## src/rtl/rgbw_spi_frame_master_pkg.sv

```systemverilog
// rgbw_spi_pkg: shared definitions for the RGBW lamp configuration SPI link.
//   FRAME_BYTES  number of bytes in one lamp configuration frame
//   LINT..WHITE  byte position of each lamp register within the frame; the
//                slave side and the deserializer use the same indices
//   state_t      frame master state encoding
package rgbw_spi_pkg;

   localparam int FRAME_BYTES = 7;

   localparam logic [2:0] LINT      = 3'd0;
   localparam logic [2:0] RED       = 3'd1;
   localparam logic [2:0] GREEN     = 3'd2;
   localparam logic [2:0] BLUE      = 3'd3;
   localparam logic [2:0] COLOR_IDX = 3'd4;
   localparam logic [2:0] MODE      = 3'd5;
   localparam logic [2:0] WHITE     = 3'd6;

   typedef enum logic [2:0] {
      IDLE,
      SETUP,
      SHIFT,
      GAP,
      HOLD,
      CSWAIT
   } state_t;

endpackage

```

## src/rtl/rgbw_spi_frame_master_byte_shifter.sv

```systemverilog
// spi_byte_shifter: MSB-first byte serialiser driving MOSI from a flop.
//   clk, reset  system clock, synchronous active-low reset
//   load        present value[7] on mosi and arm the remaining seven bits
//   value       byte to send
//   sck_fall    advance to the next bit (asserted on the SCK falling edge)
//   clear       drive mosi low and disarm
//   mosi        serial data out
//   last_bit    the bit currently on mosi is bit 0 of the byte
module spi_byte_shifter (
   input  logic       clk,
   input  logic       reset,
   input  logic       load,
   input  logic [7:0] value,
   input  logic       sck_fall,
   input  logic       clear,
   output logic       mosi,
   output logic       last_bit
);

   logic [6:0] rest;     // bits still to be presented, next one in [6]
   logic [2:0] bit_cnt;  // index of the bit currently on mosi, 7 -> 0

   always_ff @(posedge clk) begin
      if (!reset) begin
         mosi    <= 1'b0;
         rest    <= '0;
         bit_cnt <= '0;
      end else if (clear) begin
         mosi    <= 1'b0;
         rest    <= '0;
         bit_cnt <= '0;
      end else if (load) begin
         mosi    <= value[7];
         rest    <= value[6:0];
         bit_cnt <= 3'd7;
      end else if (sck_fall) begin
         mosi    <= rest[6];
         rest    <= {rest[5:0], 1'b0};
         bit_cnt <= bit_cnt - 3'd1;
      end
   end

   assign last_bit = (bit_cnt == 3'd0);

endmodule

```

## src/rtl/rgbw_spi_frame_master.sv

```systemverilog
// rgbw_spi_frame_master: SPI mode-0 master sending one 7-byte RGBW lamp
// configuration frame under a single chip-select assertion.
//   clk, reset        system clock, synchronous active-low reset
//   start             one-cycle frame request, honoured only while idle
//   lint_in..white_in frame bytes 0..6, latched on the accepted start
//   busy              frame in progress, including the CS idle time
//   done              one-cycle pulse as cs_n returns high
//   byte_idx          index of the byte on the wire, 0 when idle
//   sck, mosi, cs_n   SPI bus (CPOL=0, CPHA=0), all straight from flops
module rgbw_spi_frame_master
   import rgbw_spi_pkg::*;
#(
   parameter int unsigned SCK_DIV    = 4,  // clk cycles per SCK half-period
   parameter int unsigned GAP_CYCLES = 8,  // extra SCK-low cycles between bytes
   parameter int unsigned CS_IDLE    = 4   // min cs_n high time between frames
) (
   input  logic       clk,
   input  logic       reset,
   input  logic       start,
   input  logic [7:0] lint_in,
   input  logic [7:0] red_in,
   input  logic [7:0] green_in,
   input  logic [7:0] blue_in,
   input  logic [7:0] color_idx_in,
   input  logic [7:0] mode_in,
   input  logic [7:0] white_in,
   output logic       busy,
   output logic       done,
   output logic [2:0] byte_idx,
   output logic       sck,
   output logic       mosi,
   output logic       cs_n
);

   localparam logic [7:0] DIV_M1 = 8'(SCK_DIV - 1);
   localparam logic [7:0] GAP_M1 = 8'(GAP_CYCLES - 1);
   localparam logic [7:0] CSW_M2 = 8'(CS_IDLE - 2);

   state_t     state;
   logic [7:0] half_cnt;    // position within the current SCK half-period
   logic [7:0] wait_cnt;    // GAP and CSWAIT duration counter
   logic       byte_end;    // current low phase closes a non-final byte
   logic       frame_end;   // current low phase closes the final byte
   logic [7:0] shadow [FRAME_BYTES];

   logic       half_end;
   logic       fall_now;
   logic [2:0] next_idx;
   logic       shift_load;
   logic       shift_fall;
   logic       shift_clear;
   logic [7:0] shift_value;
   logic       last_bit;

   // NOTE: every output of this block is assigned on every pass, so no latch
   // can be inferred.
   always_comb begin
      half_end    = (half_cnt == DIV_M1);
      fall_now    = (state == SHIFT) && sck && half_end;
      next_idx    = (byte_idx == WHITE) ? WHITE : byte_idx + 3'd1;
      // The first byte comes straight from the port because the shadow
      // registers are only written on this same edge.
      shift_load  = ((state == IDLE) && start) ||
                    (fall_now && last_bit && (byte_idx != WHITE));
      shift_fall  = fall_now && !last_bit;
      shift_clear = (state == HOLD) && half_end;
      shift_value = (state == IDLE) ? lint_in : shadow[next_idx];
   end

   spi_byte_shifter u_shifter (
      .clk      (clk),
      .reset    (reset),
      .load     (shift_load),
      .value    (shift_value),
      .sck_fall (shift_fall),
      .clear    (shift_clear),
      .mosi     (mosi),
      .last_bit (last_bit)
   );

   // NOTE: all state is updated with non-blocking assignments so every
   // register sees the values from before this edge.
   always_ff @(posedge clk) begin
      if (!reset) begin
         state     <= IDLE;
         half_cnt  <= '0;
         wait_cnt  <= '0;
         byte_end  <= 1'b0;
         frame_end <= 1'b0;
         byte_idx  <= LINT;
         sck       <= 1'b0;
         cs_n      <= 1'b1;
         busy      <= 1'b0;
         done      <= 1'b0;
         // NOTE: the shadow bank is only seven bytes of flops, so it is
         // cleared with everything else rather than left to power-up values.
         for (int i = 0; i < FRAME_BYTES; i++) shadow[i] <= '0;
      end else begin
         done <= 1'b0;
         unique case (state)
            IDLE: begin
               if (start) begin
                  shadow[LINT]      <= lint_in;
                  shadow[RED]       <= red_in;
                  shadow[GREEN]     <= green_in;
                  shadow[BLUE]      <= blue_in;
                  shadow[COLOR_IDX] <= color_idx_in;
                  shadow[MODE]      <= mode_in;
                  shadow[WHITE]     <= white_in;
                  cs_n     <= 1'b0;
                  busy     <= 1'b1;
                  byte_idx <= LINT;
                  half_cnt <= '0;
                  state    <= SETUP;
               end
            end

            SETUP: begin
               if (half_end) begin
                  half_cnt <= '0;
                  sck      <= 1'b1;
                  state    <= SHIFT;
               end else begin
                  half_cnt <= half_cnt + 8'd1;
               end
            end

            SHIFT: begin
               if (!half_end) begin
                  half_cnt <= half_cnt + 8'd1;
               end else begin
                  half_cnt <= '0;
                  if (sck) begin
                     // Falling edge: the shifter moves on in parallel; after
                     // bit 0 the wire already carries the next byte.
                     sck <= 1'b0;
                     if (last_bit) begin
                        if (byte_idx == WHITE) begin
                           frame_end <= 1'b1;
                        end else begin
                           byte_idx <= next_idx;
                           byte_end <= 1'b1;
                        end
                     end
                  end else if (frame_end) begin
                     frame_end <= 1'b0;
                     state     <= HOLD;
                  end else if (byte_end && (GAP_CYCLES != 0)) begin
                     byte_end <= 1'b0;
                     wait_cnt <= '0;
                     state    <= GAP;
                  end else begin
                     byte_end <= 1'b0;
                     sck      <= 1'b1;
                  end
               end
            end

            GAP: begin
               if (wait_cnt == GAP_M1) begin
                  half_cnt <= '0;
                  sck      <= 1'b1;
                  state    <= SHIFT;
               end else begin
                  wait_cnt <= wait_cnt + 8'd1;
               end
            end

            HOLD: begin
               if (half_end) begin
                  half_cnt <= '0;
                  wait_cnt <= '0;
                  cs_n     <= 1'b1;
                  done     <= 1'b1;
                  byte_idx <= LINT;
                  // The IDLE cycle in which the next start is sampled still
                  // has cs_n high, so CSWAIT covers CS_IDLE-1 cycles and a
                  // start on the first non-busy cycle gives exactly CS_IDLE.
                  if (CS_IDLE <= 1) begin
                     busy  <= 1'b0;
                     state <= IDLE;
                  end else begin
                     state <= CSWAIT;
                  end
               end else begin
                  half_cnt <= half_cnt + 8'd1;
               end
            end

            CSWAIT: begin
               if (wait_cnt == CSW_M2) begin
                  busy  <= 1'b0;
                  state <= IDLE;
               end else begin
                  wait_cnt <= wait_cnt + 8'd1;
               end
            end

            default: state <= IDLE;
         endcase
      end
   end

endmodule

```

## config.mk

```make
export PLATFORM = asap7
export DESIGN_NAME = rgbw_spi_frame_master
export DESIGN_NICKNAME = d
export VERILOG_FILES = /design/src/rtl/rgbw_spi_frame_master_pkg.sv /design/src/rtl/rgbw_spi_frame_master_byte_shifter.sv /design/src/rtl/rgbw_spi_frame_master.sv
export SDC_FILE = /design/constraint.sdc
export NUM_CORES = 1
export LEC_CHECK = 0
export BUFFER_PORTS_ARGS = -buffer_cell BUFx4_ASAP7_75t_R
export CAP_MARGIN = 20
export CORE_MARGIN = 2
export CORE_UTILIZATION = 55
export CORNER = BC
export DETAILED_ROUTE_END_ITERATION = 16
export PLACE_DENSITY_LB_ADDON = 0.2
export REMOVE_ABC_BUFFERS = 1
export SLEW_MARGIN = 20
export SYNTH_ARGS = -nofsm -noshare
export SYNTH_HDL_FRONTEND = slang
export SYNTH_HIERARCHICAL = 1
export SYNTH_MINIMUM_KEEP_SIZE = 0
export SYNTH_SLANG_ARGS = --single-unit
export TNS_END_PERCENT = 50
```

## constraint.sdc

```tcl
# times in ps, capacitances in fF
create_clock -name clk -period 630 [get_ports clk]
set_input_delay 157.5 -clock clk [delete_from_list [all_inputs] [get_ports clk]]
set_output_delay 157.5 -clock clk [all_outputs]
set_load 1 [all_outputs]
```

# Word level (Yosys, flattened, before mapping)
# Memories as Yosys holds them, arrays and structs flattened.
# Cells that the tools add are included.
# word_totals
mem_bits_ro	0
ramBits	56
inputBits	59
n_memories	1
latch_bits	0
output_inout_bits	8
ff_bits	39
wordCells	154
# op_classes
n_eq_ne	29
n_div	0
bitwise	8
n_shift	0
n_mul	0
reduce_logical	30
mux	69
magnitude_cmp	0
addsub	4
# mem_list
name	depth	word_bits	read_ports	rd_clocked_by_memory_dff	write_ports	line	rtl
shadow	7	8	1	0	7	rgbw_spi_frame_master.sv:44	logic [7:0] shadow [FRAME_BYTES];
# ops
operator	n
8-bit two-way mux	18
3-bit two-way mux	18
2-bit inequality test (second input constant)	16
8-bit one-hot mux with 4 select lines	1
1-bit two-way mux	24
8-bit one-hot mux with 3 select lines	1
3-bit one-hot mux with 6 select lines	1
8-bit by 1-bit adder with 8-bit output (second input constant)	2
8-bit by 2-bit == test with 1-bit output (second input constant)	2
8-bit AND reduction	2
7-bit two-way mux	2
3-bit == test (second input constant)	3
3-bit one-hot mux with 3 select lines	1
3-bit AND reduction	3
3-bit nonzero test	3
8-bit by 3-bit == test with 1-bit output (second input constant)	1
4-bit AND reduction	2
1-bit logical AND	7
1-bit OR	7
7-bit AND reduction	1
3-bit by 2-bit == test with 1-bit output (second input constant)	2
3-bit zero test	2
3-bit inequality test (second input constant)	2
2-bit nonzero test	3
14 further kinds	16

# Longest topological paths before layout
# Gate-level depths: netlist of run 1.
# depth
depth_word	7
depth_mapped	10
depth_no_buf	8

# Modules after synthesis
# The synthesis of run 1 kept the hierarchy.
# by_module_without_submodules
module	n_inst	seq_area_each_um2	cells_each	area_each_um2
rgbw_spi_frame_master	1	24.494	511	69.255
spi_byte_shifter	1	3.208	66	8.398

# Worst setup path after synthesis of run 1
# Ideal clock, no wire load.
# synth_path
path_kind	input port to flip-flop
from	input start
to	register byte_idx[0]
t_required_ps	615.5
setup_ps	14.5
path_slack_ps	374.6
stages	5
path_buffers	1
arrival_ps	241.0
cell_sequence	INVx1 AO32x1 BUFx3 OR5x1 AOI21x1
# synth_via
elab_chain_cells	2
# synth_lines
element	line	rtl
start: declaration	rgbw_spi_frame_master.sv:19	input logic start,
2-bit inequality test (no source line)	n/a	
7-bit AND reduction (no source line)	n/a	
end signal: assignment	rgbw_spi_frame_master.sv:141	byte_idx <= next_idx;
end: declaration	rgbw_spi_frame_master.sv:29	output logic [2:0] byte_idx,
# Every way passes these cells.
# A chain may end at the register's enable or synchronous reset.

# Final worst setup path of run 1
# layout_path
from	register byte_idx[1]
to	output byte_idx[1]
# No word-level cell between the ends.

==> summary.md, run 1 <==
| Metric | Value |
|---|---|
| Outcome | `finished clean` |
| Proportion of synthesized chip area in sequential cells | `between 30% and 40%` |
| Min-delay worst type | `flip-flop to flip-flop` |
| Number of port buffers | `66` |
| Core area | `around 140 µm²` |
| Setup TNS | `0 ps` |
| Most used DFF post-synth | `DFFHQNx1` |
| M4 Resource Use GR | `3.08%` |
| Static Leak | `~55 nW` |
| Clock latency at the later pin of the worst-skew pair | `~50 ps` |
| GRT Util Overall | `slightly above 7%` |
| Pins Over Slew Limit | `0` |
| Detailed Place HPWL | `slightly above 1 mm` |
| Worst rel slew slack | `33.2%` |
| Wire length on M2 | `around 570 µm` |
| Wire length on M4 | `about 150 µm` |
| Critical path endpoint | `byte_idx[1]` |
| Startpoint type of the worst setup path | `flip-flop` |
| Nets@finish | `about 670` |
| Hold_sp | `wait_cnt[5]` |
| M3 WL post-DR | `704 µm` |
| Post-Route Utilization | `61.8%` |
| Worst-path clk slew | `between 15 and 20 ps` |
| IO Pins | `67` |
| Cell count after synthesis | `about 580` |
| Yosys warnings | `34` |
| Share of cells above drive strength 1 | `between 40% and 50%` |
| # fillers | `734` |
| Vias per cell | `roughly 7.6` |
| Worst reg2reg setup slack | `~330 ps` |
| PD cells | `10800 nW/µm²` |
| Gp weighted congestion | `around 0.56` |
| Final-report hold violation count | `0` |
| WP data required | `approximately 470 ps` |
| Post-route cell area | `between 80 and 90 µm²` |
| CTS resizes | `0` |
| Synth Area per Inst | `around 0.13 µm²` |
| Crit-path max cell delay | `96 ps` |
| GR Layer Usage M2 | `between 10% and 20%` |
| Initial core utilization | `between 50% and 60%` |
| Critical path peak fanout | `29` |
| CTS tree | `built` |
| Max_cap viols | `0` |
| Mapped Area | `just under 80 µm²` |
| CTS H-tree lvls | `3` |
| Yosys reg bits | `between 90 and 100` |
| Root buffer cell | `BUFx4` |
| Max Buffers Root-to-Sink | `2` |
| Async S/R FF share, synth | `0%` |
| CP Launch Point | `byte_idx[1]` |
| Tmin final | `418 ps` |
| Drt initial violations | `257` |
| FF-to-FF path depth | `7` |
| Final Skew | `~3.2 ps` |
| Die width | `between 15 and 20 µm` |
| RR Startpoint | `byte_idx[0]` |
| Via count | `~5300` |
| Sink Count | `95` |
| CP arrival | `~260 ps` |
| Post-CTS Setup Inserts | `0` |
| Post-route clock period utilization | `approximately two thirds` |
| Final WL | `1.47 mm` |
| CP Depth | `2` |
| RSZ-0062 raised after global routing | `no` |
| Antenna diodes | `0` |
| Family with the most delay on the worst path | `buffers and inverters` |
| CTS Hold Bufs | `0` |
| RR Endpoint | `u_shifter/rest[6]` |
| Worst-margin pin slew | `214 ps` |
| Fmax | `between 2000 and 2500 MHz` |
| Row count | `43` |
| First-pass GRT wire length | `2.37 mm` |
| Antenna Nets Post-Route | `0` |
| Buf/Inv on CP | `2` |
| Power Total | `~0.92 mW` |
| Setup violations, final | `0` |
| Routed len/inst | `approximately 2.1 µm` |
| Critical path capture point type | `output port` |
| Critical path class | `flip-flop to output port` |
| Placed Area | `between 80 and 90 µm²` |
| Critical path cell sequence | `INVx1 -> BUFx4` |
| Synth unique cells | `47` |
| Vias in the first global route | `~5000` |
| Total CTS buffers | `9` |
| Pin count of the biggest net entering global routing | `115` |
| Max rail drop VDD | `roughly 4.7 mV` |
| DR pass1 iterations | `4` |
| Drt drc | `0` |
| Worst path slowest cell | `DFFHQNx1` |
| Layout area overhead | `9.26%` |
| Layer with the highest usage | `M2` |
| Die height | `between 15 and 20 µm` |
| Grt ovf | `0` |
| Global-route M3 utilization | `roughly 14%` |
| Die ar. | `252 µm²` |
-- how the worst min path moves through the flow --
stage	to	cells past startpoint
6_report	wait_cnt[5]	1
4_1_cts	wait_cnt[5]	1
3_3_place_gp	wait_cnt[5]	1
5_1_grt	wait_cnt[5]	1
3_5_place_dp	wait_cnt[5]	1
2_1_floorplan	wait_cnt[5]	1
-- metal layers --
layer / vias to the layer above / part of all wire, %
M7: - / 0
M6: 0 / 0
M5: 0 / 3.2
M4: 46 / 9.9
M3: 283 / 48
M2: 2869 / 39
M1: 2134 / -
-- flip-flops by register name, summed over array words and instances, names as in the netlist --
name and count:
state 3, half_cnt 8, u_shifter/bit_cnt 3, u_shifter/mosi 1
shadow 56, u_shifter/rest 7, sck 1, done 1
busy 1, cs_n 1, byte_idx 3, byte_end 1
wait_cnt 8, frame_end 1
-- layout make-up --
class | instances | area, µm² | area share (%)
clock buffers | 15 | 1.88 | 2.22
well taps | 86 | 2.51 | 2.96
clock inverters | 1 | 0.0729 | 0.0859
repair buffers | 67 | 6.88 | 8.11
flip-flops and latches | 95 | 27.7 | 32.7
multi-input cells | 396 | 44.0 | 51.9
inverters | 39 | 1.75 | 2.06
-- synthesized netlist by cell type (3+ instances only) --
library cell / number / area share [%]
AND2x2: 39 / 4.4
AND3x1: 46 / 5.2
AND3x2: 3 / 0.39
AND4x1: 9 / 1.2
AO21x1: 16 / 1.8
AO221x1: 3 / 0.56
AO22x1: 9 / 1.5
AO31x2: 10 / 3.0
AO32x1: 4 / 0.60
AO33x2: 5 / 0.94
AOI21x1: 13 / 2.0
AOI22x1: 9 / 1.7
BUFx2: 33 / 3.1
BUFx3: 6 / 0.68
BUFx6f: 5 / 0.94
DFFHQNx1: 95 / 36
INVx1: 37 / 2.1
NAND2x1: 69 / 7.8
NOR2x1: 7 / 0.79
OA211x2: 67 / 10
OA21x2: 24 / 3.2
OA31x2: 9 / 2.5
OAI21x1: 4 / 0.60
OR3x1: 16 / 1.8
XNOR2x2: 6 / 1.2
-- layout by cell type, fill, tap and decap left out, types with 3 or more instances in the layout --
cell type / instances
AND2x2: 39
AND3x1: 46
AND3x2: 3
AND4x1: 9
AO21x1: 16
AO221x1: 3
AO22x1: 9
AO31x2: 10
AO32x1: 4
AO33x2: 5
AOI21x1: 13
AOI22x1: 9
BUFx12: 3
BUFx4: 75
DFFHQNx1: 95
INVx1: 37
NAND2x1: 69
NOR2x1: 7
OA211x2: 67
OA21x2: 24
OA31x2: 9
OAI21x1: 4
OR3x1: 16
XNOR2x2: 6
-- worst reg2reg max path, delay by kind of cell, from the launching register on --
family	cells	stage delay [ps]
AND/OR/NAND/NOR	2	58
flip-flops	1	98
AO/OA/AOI/OAI	4	70
buffers and inverters	1	65
-- report_power, final --
group          switching [mW]  internal [mW]
combinational           0.184          0.212
sequential             0.0528          0.317
clock                  0.0749         0.0748
-- through the flow --
stage	hold WS (ps)	setup WS, ps	std cells
floorplan	41.4	281	530
global placement	43.0	268	683
detailed placement	43.9	267	683
CTS	44.0	210	699
global route	45.4	197	699
finish	44.0	212	699
-- cell families after synthesis --
logic type      share of synthesized area, %
compound gates                          29.6
xor+xnor                                1.69
buf+inv                                 7.60
flops                                   35.7
simple gates                            25.4
(Power assumes the default switching activity.)
==> run 2: changes to the inputs <==
clock period = 420 ps   (was 630 ps; I/O delays follow)
==> summary.md, run 2 (synthesis results as in run 1) <==
| Metric | Value |
|---|---|
| Sink Count | `95 (unchanged)` |
| Power Total | `1.39 mW (+52%)` |
| Drt drc | `0 (unchanged)` |
| Routed len/inst | `2.11 µm (+0.31%)` |
| Fmax | `between 3000 and 4000 MHz` |
| Layout area overhead | `10.2%` |
| Max Buffers Root-to-Sink | `2 (unchanged)` |
| Final-report hold violation count | `0 (unchanged)` |
| Root buffer cell | `BUFx4` |
| Worst rel slew slack | `61.9% (+29 points)` |
| Worst-path clk slew | `21 ps (about the same)` |
| Drt initial violations | `211 (-18%)` |
| Wire length on M2 | `574 µm (+0.17%)` |
| Area occupied by registers | `27.7 µm² (unchanged)` |
| Post-route cell area | `85.6 µm² (+0.89%)` |
| Setup TNS | `0 ps (unchanged)` |
| DR pass1 iterations | `4 (unchanged)` |
| Startpoint type of the worst setup path | `flip-flop` |
| Number of port buffers | `66 (unchanged)` |
| CTS Hold Bufs | `0 (unchanged)` |
| Top reg by flops | `shadow` |
| RSZ-0062 raised after global routing | `no` |
| Wire length on M4 | `164 µm (+12%)` |
| CP Launch Point | `byte_idx[2]` |
| Hold_sp | `wait_cnt[5]` |
| Min-delay worst type | `flip-flop to flip-flop` |
| Grt ovf | `0 (unchanged)` |
| Die height | `15.9 µm (unchanged)` |
| Via count | `5443 (+2.1%)` |
| Initial core utilization | `56.6% (unchanged)` |
| Critical path peak fanout | `12 (-59%)` |
| Outcome | `finished clean` |
| WP data required | `315 ps (-157 ps)` |
| Row count | `43 (unchanged)` |
| Max FFs per register | `56 (unchanged)` |
| Max_cap viols | `0 (unchanged)` |
| Pin count of the biggest net entering global routing | `85 (-26%)` |
| Tmin final | `between 300 and 400 ps` |
| Detailed Place HPWL | `1.05 mm (+2.1%)` |
| Largest registers | `shadow: 56 flops, half_cnt: 8 flops, wait_cnt: 8 flops` |
| Die ar. | `252 µm² (unchanged)` |
| Final Skew | `3.68 ps (+0.515 ps)` |
| CTS H-tree lvls | `3 (unchanged)` |
| Most frequent cells in the layout | `95 x DFFHQNx1, 75 x BUFx4, 69 x NAND2x1` |
| CTS resizes | `0 (unchanged)` |
| GRT Util Overall | `7.29% (+0.15 points)` |
| Vias in the first global route | `5009 (+1.7%)` |
| Post-CTS Setup Inserts | `0 (unchanged)` |
| Pins Over Slew Limit | `0 (unchanged)` |
| Post-route clock period utilization | `75.8%` |
| Most common cell after layout, fill and taps aside | `DFFHQNx1` |
| M3 WL post-DR | `695 µm (-1.3%)` |
| Antenna Nets Post-Route | `0 (unchanged)` |
| Worst-margin pin slew | `122 ps (-92.0 ps)` |
| Final WL | `1.48 mm (+0.88%)` |
| Vias per cell | `7.74 (+1.5%)` |
| PD cells | `16300 nW/µm² (+51%)` |
| Placed Area | `83.3 µm² (+0.49%)` |
| # fillers | `711 (-3.1%)` |
| Critical path class | `flip-flop to output port` |
| Gp weighted congestion | `0.550 (-1.0%)` |
| Setup violations, final | `0 (unchanged)` |
| Max rail drop VDD | `5.03 mV (+6.5%)` |
| Nets@finish | `671 (+0.60%)` |
| IO Pins | `67 (unchanged)` |
| CTS tree | `built` |
| Total CTS buffers | `9 (unchanged)` |
| Core area | `137 µm² (unchanged)` |
| Antenna diodes | `0 (unchanged)` |
| Clock latency at the later pin of the worst-skew pair | `51 ps (about the same)` |
| RR Startpoint | `state[0]` |
| Share of cells above drive strength 1 | `43.1% (+0.37 points)` |
| Static Leak | `55.5 nW (+1.8%)` |
| Critical path capture point type | `output port` |
| Die width | `15.9 µm (unchanged)` |
| CP arrival | `213 ps (-47 ps)` |
| First-pass GRT wire length | `2.42 mm (+2.5%)` |
| Footprint of the multi-input gates | `44.0 µm² (unchanged)` |
==> run 2: cell types whose count changed in the layout (fill, tap and decap cells not counted), sizes merged <==
cell	delta
INV	+1
BUF	+3
==> run 2: final cells by class <==
class                   count  area share, %
multi-input cells         396           51.5
flip-flops and latches     95           32.4
repair buffers             71           8.52
well taps                  86           2.93
clock buffers              14           2.49
inverters                  39           2.04
clock inverters             2          0.204
==> run 2: routing by layer <==
layer  vias to the layer above  share of wire [%]  track usage (%)
M7                           -                  0                0
M6                           0                  0                0
M5                           0                3.4             2.50
M4                          60                 11             2.81
M3                         367                 47             13.3
M2                        2872                 39             17.1
M1                        2144                  -                -
==> run 2: per-stage QoR <==
stage	hold WS, ps	std cells	util (%)	setup WS [ps]
after detailed placement	44.1	687	60.7	142
after global routing	46.9	703	62.3	94.2
after global placement	43.3	687	60.7	145
after CTS	45.3	703	62.3	102
final	45.1	703	62.3	102
after floorplan	41.4	530	-	122
==> run 2: final timing paths <==
| path | to | slack [ps] | depth (start not counted) |
|---|---|---|---|
| worst max-delay path | byte_idx[2] | 102 | 2 |
| worst min-delay path | wait_cnt[5] | 45 | 1 |
| worst max register to register | shadow[3][2] | 126 | 5 |
| worst min register to register | wait_cnt[5] | 45 | 1 |
==> run 2: worst max-delay path: stages (launching register included) <==
cell	delay (ps)
DFFHQNx1	67
INVx1	54
BUFx4	38
==> run 2: where the power goes <==
part	internal, mW	switching, mW	total, mW
clock network	0.137	0.119	0.256
registers	0.476	0.0731	0.549
logic	0.303	0.283	0.586
